`src/rtl/fetch_unit.sv`:
```
// -----------------------------------------------------------------------------
// fetch_unit
//   Instruction fetch stage. Holds the PC, issues word fetches to instruction
//   memory under a credit limit and presents {pc, instruction} pairs to the
//   IF/ID register through a valid/ready handshake. A redirect flushes the
//   response buffer and marks every in-flight request for discard.
//
// Parameters
//   RESET_PC  PC of the first fetch after reset
//   DEPTH     response buffer entries; also the cap on outstanding requests
//
// Ports
//   clk             clock, rising edge
//   reset_n         asynchronous active-low reset
//   imem_req        fetch request valid (registered)
//   imem_addr       fetch byte address, word aligned
//   imem_gnt        request accepted this cycle
//   imem_rvalid     in-order response valid
//   imem_rdata      instruction word of the oldest outstanding request
//   redirect_valid  taken branch / jump redirect
//   redirect_pc     new PC, low two bits ignored
//   fetch_valid     buffer head valid toward IF/ID
//   fetch_ready     IF/ID accepts the head entry
//   fetch_pc        PC of the presented instruction
//   fetch_instr     presented instruction
// -----------------------------------------------------------------------------
module fetch_unit #(
  parameter logic [31:0] RESET_PC = 32'h0000_0000,
  parameter int          DEPTH    = 2
) (
  input  logic        clk,
  input  logic        reset_n,
  output logic        imem_req,
  output logic [31:0] imem_addr,
  input  logic        imem_gnt,
  input  logic        imem_rvalid,
  input  logic [31:0] imem_rdata,
  input  logic        redirect_valid,
  input  logic [31:0] redirect_pc,
  output logic        fetch_valid,
  input  logic        fetch_ready,
  output logic [31:0] fetch_pc,
  output logic [31:0] fetch_instr
);

  localparam int CW = $clog2(DEPTH + 1);
  localparam int PW = (DEPTH > 1) ? $clog2(DEPTH) : 1;

  typedef enum logic {BOOT, FETCH} state_t;

  state_t        state;
  logic [31:0]   pc;
  logic [CW-1:0] outstanding;
  logic [CW-1:0] discard;
  logic [CW-1:0] buf_count;

  // PC tags of outstanding requests, oldest at tag_rd.
  logic [31:0]   tag_q [DEPTH];
  logic [PW-1:0] tag_wr;
  logic [PW-1:0] tag_rd;

  // Response buffer holding {pc, instr} pairs for IF/ID.
  logic [31:0]   buf_pc    [DEPTH];
  logic [31:0]   buf_instr [DEPTH];
  logic [PW-1:0] buf_wr;
  logic [PW-1:0] buf_rd;

  logic          issue;
  logic          push;
  logic          pop;
  logic [CW-1:0] outstanding_next;
  logic [CW-1:0] count_next;
  logic [CW:0]   occupancy_next;
  logic          credit_next;

  function automatic logic [PW-1:0] ptr_inc(input logic [PW-1:0] p);
    return (p == PW'(DEPTH - 1)) ? '0 : p + 1'b1;
  endfunction

  assign imem_addr   = pc;
  assign fetch_valid = (buf_count != '0);
  assign fetch_pc    = buf_pc[buf_rd];
  assign fetch_instr = buf_instr[buf_rd];

  always_comb begin
    issue = imem_req & imem_gnt;
    // A response is kept only when nothing is pending discard and no redirect
    // is flushing this cycle; a redirect drops the word arriving with it.
    push  = imem_rvalid & ~redirect_valid & (discard == '0);
    pop   = fetch_valid & fetch_ready & ~redirect_valid;
    outstanding_next = outstanding + CW'(issue) - CW'(imem_rvalid);
    if (redirect_valid)
      count_next = '0;
    else
      count_next = buf_count + CW'(push) - CW'(pop);
    // The request register is computed from next-cycle occupancy, so it equals
    // the credit condition on the values it will be presented with.
    occupancy_next = {1'b0, outstanding_next} + {1'b0, count_next};
    credit_next    = (occupancy_next < (CW + 1)'(DEPTH));
  end

  always_ff @(posedge clk or negedge reset_n) begin
    if (!reset_n) begin
      state       <= BOOT;
      pc          <= RESET_PC;
      imem_req    <= 1'b0;
      outstanding <= '0;
      discard     <= '0;
      buf_count   <= '0;
      tag_wr      <= '0;
      tag_rd      <= '0;
      buf_wr      <= '0;
      buf_rd      <= '0;
      for (int i = 0; i < DEPTH; i++) begin
        buf_pc[i]    <= '0;
        buf_instr[i] <= '0;
      end
    end else begin
      case (state)
        BOOT: begin
          state    <= FETCH;
          imem_req <= credit_next;
        end
        FETCH: begin
          state    <= FETCH;
          imem_req <= credit_next;
        end
        default: begin
          state    <= BOOT;
          imem_req <= 1'b0;
        end
      endcase

      if (redirect_valid)
        pc <= redirect_pc & 32'hFFFF_FFFC;
      else if (issue)
        pc <= pc + 32'd4;

      outstanding <= outstanding_next;

      // Every in-flight request after a redirect belongs to the old path,
      // including one granted in the redirect cycle itself.
      if (redirect_valid)
        discard <= outstanding_next;
      else if (imem_rvalid && discard != '0)
        discard <= discard - 1'b1;

      if (issue)
        tag_wr <= ptr_inc(tag_wr);
      if (imem_rvalid)
        tag_rd <= ptr_inc(tag_rd);

      buf_count <= count_next;
      if (redirect_valid) begin
        buf_wr <= buf_rd;
      end else begin
        if (push) begin
          buf_pc[buf_wr]    <= tag_q[tag_rd];
          buf_instr[buf_wr] <= imem_rdata;
          buf_wr            <= ptr_inc(buf_wr);
        end
        if (pop)
          buf_rd <= ptr_inc(buf_rd);
      end
    end
  end

  // Tag storage is pure data; its contents are meaningless until written.
  always_ff @(posedge clk) begin
    if (issue)
      tag_q[tag_wr] <= pc;
  end

  a_rvalid_with_outstanding : assert property (
    @(posedge clk) disable iff (!reset_n) imem_rvalid |-> (outstanding != '0));

  a_no_push_when_full : assert property (
    @(posedge clk) disable iff (!reset_n) push |-> (buf_count != CW'(DEPTH)));

endmodule

```
`config.mk`:
```
export PLATFORM = ihp-sg13g2
export DESIGN_NAME = fetch_unit
export DESIGN_NICKNAME = d
export VERILOG_FILES = /design/src/rtl/fetch_unit.sv
export SDC_FILE = /design/constraint.sdc
export NUM_CORES = 1
export LEC_CHECK = 0
export ABC_AREA = 1
export BUFFER_PORTS_ARGS = -buffer_cell sg13g2_buf_2
export CAP_MARGIN = 10
export CORE_UTILIZATION = 38
export DETAILED_ROUTE_END_ITERATION = 16
export HOLD_SLACK_MARGIN = 0.06
export SLEW_MARGIN = 20
export SYNTH_ARGS = -nofsm -noshare
export SYNTH_HDL_FRONTEND = slang
export SYNTH_SLANG_ARGS = --single-unit
```
`constraint.sdc`:
```
create_clock -name clk -period 2.8 [get_ports clk]
set_clock_uncertainty 0.2 [all_clocks]
set_input_delay 0.14 -clock clk [delete_from_list [all_inputs] [get_ports clk]]
set_output_delay 0.14 -clock clk [all_outputs]
set_load 0.01 [all_outputs]
```
== After elaboration in Yosys (flattened, before gate mapping) ==
Memory sizes are Yosys's and may differ from the RTL's.
Cells that the tools add are included.
Storage, ports and cells
  input bits: 70
  bits in registers: 171
  bits in writable memories: 64
  memories: 1
  logic and storage cells: 70
  output and inout bits: 98
Cells by class
  multiplexer cells: 23
  reductions and logical operators: 10
  bitwise gates (word level): 8
  add/sub/neg operators: 11
  order comparisons: 4
Memories
  tag_q: depth 2, bits a word 32, read ports 1, clocked after Yosys merged registers in 0, write ports 1, RTL line 58  | logic [31:0] tag_q [DEPTH];
Operators by type and width (number)
  32-bit 2-to-1 mux: 9
  64-bit bitwise mux: 2
  32-bit by 3-bit adder with 32-bit output, second input constant: 1
  32-bit demux with 1-bit select: 1
  2-bit nonzero test: 5
  1-bit 2-to-1 mux: 8
  2-bit 2-to-1 mux: 3
  1-bit bitwise AND: 5
  1-bit adder, second input constant: 4
  2-bit by 1-bit adder with 2-bit output: 2
  2-bit greater-or-equal comparator, second input constant: 2
  1-bit NOT with 2-bit output: 2
  2-bit AND reduction: 2
  2-bit by 1-bit subtractor with 2-bit output: 2
  2-bit by 2-bit adder with 3-bit output: 1
  3-bit by 2-bit < comparator with 1-bit output, second input constant: 1
  1-bit logical AND: 2
  2-bit logical NOT: 1
  2-bit by 1-bit < comparator with 1-bit output, second input constant: 1
  2-bit by 1-bit subtractor with 2-bit output, second input constant: 1
  1-bit NOT: 1

== Longest topological paths before layout ==
Gate-level depths: netlist of run 1.
  depth in word-level cells: 8
  mapped depth: 15
  depth with buffers taken out: 12

== Worst setup path before layout of run 1 ==
Ideal clock, no wire load.
  kind: reg-to-reg
  start: register pc[2], in the netlist imem_addr[2]
  end: register pc[28], in the netlist imem_addr[28]
  path buffers: 3
  slack: 0.544 ns
  stages on the path, launching flop included: 15
  setup time: 0.128 ns
  period minus slack after synthesis: 2.256 ns
  data required time: 2.472 ns
  arrival time: 1.928 ns
  path through: dfrbpq_1 buf_8 nand3_1 nor3_2 nand4_1 buf_4 nor3_2 nand4_1 buf_4 nor3_2 nand4_1 nor3_2 nand2_1 xnor2_1 o21ai_1
On the way
  cells in the longest elaborated chain, start to end: 3
Ends and longest elaborated chain
  from (decl): RTL line 52  | logic [31:0] pc;
  from (signal assigned): RTL line 135  | pc <= redirect_pc & 32'hFFFF_FFFC;
  from (signal assigned): RTL line 137  | pc <= pc + 32'd4;
  32-bit by 3-bit adder with 32-bit output: RTL line 137
  32-bit 2-to-1 mux: RTL line 136  | else if (issue)
  32-bit 2-to-1 mux: RTL line 134  | if (redirect_valid)
Every way passes these cells. The select of a mux whose other input is x is not followed.
A chain may end at the register's enable or synchronous reset.

== Final worst setup path of run 1 ==
  start: register pc[4], in the netlist imem_addr[4]
  end: register pc[24], in the netlist imem_addr[24]
Same word-level chain as after synthesis.

==> results of run 1 <==
==> worst max-delay path, cell delays in order, from the launching register on <==
cell	delay [ns]
dfrbpq_1	0.22
nand3_1	0.17
nor3_2	0.15
nand4_1	0.13
buf_2	0.12
nor3_2	0.16
nand4_1	0.23
nor3_2	0.19
nand4_1	0.19
buf_2	0.13
inv_1	0.05
nand2_1	0.07
nand3_1	0.05
nand2_1	0.05
dlygate4sd3_1	0.38
==> repair_timing <==
| action | CTS | global route |
|---|---|---|
| setup endpoints to repair | 0 | 7 |
| resized for setup | 0 | 2 |
| hold buffers | 69 | 0 |
| hold endpoints to repair | 112 | 0 |
| setup buffers | 0 | 11 |
==> metal layers <==
metal / routed length (um) / part of all wire [%]
Metal5: 0 / 0
Metal4: 611 / 1.7
Metal3: 17340 / 48
Metal2: 17990 / 50
==> power by group <==
group	switching [mW]	internal [mW]
registers	0.434	6.18
clock network	0.966	1.95
logic	1.58	1.49
total	2.98	9.62
==> registers in the layout, indices dropped and copies added, names as in the netlist <==
signal and cells:
buf_instr 64, buf_pc 60, tag_q 60, imem_addr 30, buf_count 2, discard 2
outstanding 2, buf_rd 1, buf_wr 1, imem_req 1, tag_rd 1, tag_wr 1
==> path summary, 6_finish.rpt <==
check	from	end	slack, ns	depth (start not counted)
worst max-delay path	imem_addr[4]	imem_addr[24]	0.19	14
worst min-delay path	tag_q[1][4]	tag_q[1][4]	0.08	2
worst max register to register	imem_addr[4]	imem_addr[24]	0.19	14
worst min register to register	tag_q[1][4]	tag_q[1][4]	0.08	2
max in group asynchronous	reset_n	buf_instr[31]	1.38	5
min in group asynchronous	reset_n	imem_addr[19]	0.29	2
==> layout by cell type (no fill, tap or decap) <==
cell type	Yosys	final
nor2b_1	2	2
nand4_1	4	4
buf_1	69	116
dlygate4sd3_1	0	69
nand2_1	170	170
nand3_1	20	20
dfrbpq_1	225	224
xnor2_1	14	14
buf_16	0	33
inv_1	102	103
and2_1	1	1
a21oi_1	68	68
buf_2	0	172
a22oi_1	29	29
xor2_1	2	2
mux2_1	92	92
buf_4	2	2
nor3_2	4	4
tielo	1	4
nor2_1	80	80
tiehi	1	60
buf_8	2	10
o21ai_1	145	145
or2_1	1	1
inv_2	4	4
nor3_1	2	2
nand2b_1	4	4
dfrbpq_2	0	1
a221oi_1	2	2
==> cells by family (layout without fill, tap and decap cells) <==
group                  Yosys count  after routing  synth area share [%]
multiplexers                    92             92                 8.988
buffers and inverters          179            509                 6.253
flip-flops                     225            225                 59.35
AO/OA/AOI/OAI                  244            244                 12.26
AND/OR/NAND/NOR                288            288                 11.82
XOR/XNOR                        16             16                 1.251
other                            2             64               0.07816
==> through the flow <==
stage | hold WS [ns] | instance area, um2 | cells | TNS, ns
after CTS | 0.08848 | 23660 | 1427 | 0
after global routing | 0.09982 | 23740 | 1438 | -0.02612
after floorplan | 0.03701 | 19020 | 1108 | 0
after detailed placement | 0.08074 | 20820 | 1315 | 0
after global placement | 0.07692 | 20810 | 1314 | 0
final | 0.08451 | 23740 | 1438 | 0
==> layout make-up <==
class,instances,area (um2),area share (%)
tie cells,64,464.5,1.956
clock inverters,1,5.443,0.02293
clock buffers,42,1709,7.199
inverters,106,584.2,2.461
multi-input cells,640,6374,26.85
flip-flops and latches,225,11020,46.43
repair buffers,360,3582,15.08
==> flow_summary.ini, run 1 <==
[run_status]
status = finished, final reports clean

[timing]
setup_viol = 0
fmax_mhz = 383.4
finalCriticalPeriod_ns = 2.608
slew_headroom_pct = 82.62
drv_fanout = 0
maxSlewViolCount = 0
worst_slew_pin_slew_ns = 0.4357
setup_slack_ns = 0.1917
hold_viol_final = 0
fin_crit_sh_pct = 93.15

[floorplanning]
initial_core_util_pct = 38.37
rows = 58
die_area_um2 = 65570
ios = 168
die_x_um = 256.1
design.core.area_um2 = 48410
taps = 0
die_y_um = 256.1

[final_layout]
n_antenna_cell = 0
utilization_pct = 49.05
nFillCells = 2719
area_growth_pct = 27.84
final_net_count = 1505
drive_gt1_share_pct = 15.72

[setup_path]
criticalPathCategory = register to register
start_kind = register
crit_fanout = 5
crit_arrival_ns = 2.58
critPathRequiredTime_ns = 2.77
worstSetupEndpointType = register

[yosys]
synth_top_cells_by_count = dfrbpq_1, nand2_1, o21ai_1, inv_1, mux2_1
yosys.area.top_type = dfrbpq_1
yosysWarnings = 1
syn_inst = 1046
ys_ff_latch = 225
synth.most_common_cell = dfrbpq_1
ys.flop_type = dfrbpq_1
synth_area_per_cell_um2 = 17.76
ys_seq_area_share_pct = 59.35
synth_area_leaders = dfrbpq_1, mux2_1, o21ai_1, nand2_1, a21oi_1
synth_area_um2 = 18570
synth_cell_type_count = 25
synth_top_area_share_pct = 59.35

[placement]
routabilityCongestion = 0.5192
dp_hpwl_um = 26980
dp_slack_ns = 0.2221
io_buffer_count = 161

[global_routing]
top_usage_layer = Metal2
grt_remaining_overflow = 0
antenna_found_initial = 0
grt_pass1_vias = 8641
grt_max_degree = 9
grtUsagemetal4_pct = 0.01979
grt_use_metal3_pct = 12.61
grt_pass1_wl_um = 56140
grt.metal2_usage_pct = 16.52
track_usage_pct = 7.205

[power]
power-per-cell-area_nw_per_um2 = 530.7
leakage_nw = 1710
p_total_mw = 12.60
vdd_ir_drop_max_v = 0.01673

[clock_tree]
cts_tree = built
clock-sinks = 225
clkLatencyLatePin_ns = 0.29
cts.clk_slew.worst_paths_ns = 0.03
clk_path_buf_depth = 3
cts.htree.levels = 3
cts_buffers = 38
clockRootBuffer = buf_8

[detailed_routing]
vias_per_cell = 5.603
first_iter_violations = 260
dr.pass1.iters = 4
wl_per_cell_um = 24.99
final_antenna_net_count = 0
totalWireLength_um = 35940
drcViolationCount = 0
vias = 8057

[job]
drv_cap = 0

[min_path]
min_path_type = register to register
(Power assumes the default switching activity.)
==> inputs of run 2 (changes only) <==
--- a/config.mk
+++ b/config.mk
@@ -8,7 +8,7 @@
 export ABC_AREA = 1
 export BUFFER_PORTS_ARGS = -buffer_cell sg13g2_buf_2
 export CAP_MARGIN = 10
-export CORE_UTILIZATION = 38
+export CORE_UTILIZATION = 30
 export DETAILED_ROUTE_END_ITERATION = 16
 export HOLD_SLACK_MARGIN = 0.06
 export SLEW_MARGIN = 20
==> run 2 against run 1 <==
Combinational power is essentially flat; global-route usage is 1.2 points lower; critical path type unchanged; largest cell class unchanged; die area is 23% higher.
==> flow_summary.ini, run 2 (same netlist as run 1, synthesis figures left out) <==
[global_routing]
grt_max_degree = 9
grt_pass1_wl_um = 57330
grt_pass1_vias = 8615
antenna_found_initial = 0
track_usage_pct = 6.013
grt_remaining_overflow = 0

[timing]
maxSlewViolCount = 0
finalCriticalPeriod_ns = 2.528
setup_viol = 0
fin_crit_sh_pct = 90.28
rsz0062_at_grt = no
worst_slew_pin_slew_ns = 0.5963
setup_tns_ns = 0
drv_fanout = 0
slew_headroom_pct = 76.22
fmax_mhz = 395.6
hold_viol_final = 0

[clock_tree]
cts.htree.levels = 3
holdBufCountCts = 68
cts_buffers = 38
clk_path_buf_depth = 3
cts_tree = built
post_cts_resized = 0
clockRootBuffer = buf_8
clock-sinks = 225
clkLatencyLatePin_ns = 0.29
cts_setup_buffers = 0
cts.clk_slew.worst_paths_ns = 0.03

[final_layout]
largest_reg_flops = 64
layout_commonest_cell = dfrbpq_1
layout_common_cells = dfrbpq_1, nand2_1, buf_2
utilization_pct = 38.74
reg.largest.list = buf_instr (64), buf_pc (60), tag_q (60)
regMostFlops = buf_instr
drive_gt1_share_pct = 15.13
fin_cells = 1428
final_net_count = 1495
n_antenna_cell = 0
nFillCells = 3771
area_growth_pct = 27.20

[power]
leakage_nw = 2487
vdd_ir_drop_max_v = 0.007061
p_int_mw = 9.605
netSwitchingPower_mw = 3.025
p_total_mw = 12.63
power-per-cell-area_nw_per_um2 = 534.7
p_sw_share_pct = 23.95
combPwrFrac_pct = 24.5
clockPowerShare_pct = 23.1
p_seq_share_pct = 52.5

[floorplanning]
rows = 65
die_area_um2 = 80550
die_y_um = 283.8
die_x_um = 283.8
initial_core_util_pct = 30.46
taps = 0
ios = 168
design.core.area_um2 = 60970

[placement]
dp.cells = 1317
io_buffer_count = 161
routabilityCongestion = 0.5065
dp_hpwl_um = 28650

[setup_path]
reg2reg_setup_slack_ns = 0.27
reg2reg_to = imem_addr[28]
critPathSlowestCell = nand4_1
crit_chain = nand3_1 > nor3_2 > nand4_1 > nor3_2 > nand4_1 > nor3_2 > nand4_1 > nor3_2 > nand2_1 > xnor2_1 > o21ai_1
worst-path-buf-inv = 0
r2r_cells = 11
path_delay_family = simple AND/OR/NAND/NOR gates
critPathRequiredTime_ns = 2.76
start_kind = register
crit_arrival_ns = 2.48
worstSetupEndpointType = register
crit_fanout = 7
reg2reg_from = imem_addr[2]
criticalPathCategory = register to register
slowest_delay_ns = 0.27
cp_common_cell = nor3_2
crit_start = imem_addr[2]

[detailed_routing]
vias_per_cell = 5.607
first_iter_violations = 298
totalWireLength_um = 37270
final_antenna_net_count = 0
dr.pass1.iters = 4
vias = 8007
drcViolationCount = 0
wl_per_cell_um = 26.10

[run_status]
status = finished, final reports clean

[job]
drv_cap = 0

[min_path]
min_path_type = input pin to asynchronous set/reset pin
## run 2: changes by cell type in the layout (fill, tap and decap cells not counted)
cell and change:
buf_4 -1, buf_8 -1, dlygate4sd3_1 -1, dfrbpq_1 +1, dfrbpq_2 -1, buf_2 -7
## run 2: final cells by class
class	count	area (um2)	area share, %
clock inverters	1	5.443	0.02304
multi-input cells	640	6374	26.98
tie cells	64	464.5	1.966
inverters	106	584.2	2.473
repair buffers	350	3464	14.66
clock buffers	42	1709	7.235
flip-flops and latches	225	11020	46.66
## run 2: per-stage QoR
| step | hold slack [ns] | worst slack [ns] | area, um2 |
|---|---|---|---|
| final | 0.06627 | 0.2721 | 23620 |
| after global routing | 0.06418 | 0.02042 | 23620 |
| after CTS | 0.06851 | 0.2676 | 23620 |
| after detailed placement | 0.08088 | 0.3079 | 20800 |
| after global placement | 0.07760 | 0.3492 | 20800 |
| after floorplan | 0.03701 | 0.5435 | 19020 |
## run 2: worst max-delay path by stage
stage	slack, ns	cells after the start	to
after floorplan	0.54	14	imem_addr[28]
after global placement	0.35	11	imem_addr[28]
after detailed placement	0.31	11	imem_addr[28]
after CTS	0.27	11	imem_addr[28]
after global routing	0.02	11	imem_addr[28]
final	0.27	11	imem_addr[28]
## run 2: per-layer routing
layer	share of wire (%)	wire length (um)	up-vias	track usage (%)
Metal1	-	-	4332	-
Metal2	53	19650	3615	14.26
Metal3	46	17120	58	10.16
Metal4	1.3	494	2	0
Metal5	0.013	5	-	0
## run 2: power by group through the flow
stage,Sequential (mW),Clock (mW),Combinational [mW]
after floorplan,6.53,0,1.94
after global placement,6.63,0,3.05
after detailed placement,6.67,0,3.10
after CTS,6.64,2.95,3.18
after global routing,6.74,3.07,3.50
final,6.63,2.91,3.09
## run 2: worst register-to-register path, stage by stage, from the launching register on
cell and delay [ns]:
dfrbpq_1 0.26, nand3_1 0.16, nor3_2 0.16, nand4_1 0.18
nor3_2 0.19, nand4_1 0.22, nor3_2 0.21, nand4_1 0.27
nor3_2 0.22, nand2_1 0.13, xnor2_1 0.12, o21ai_1 0.08
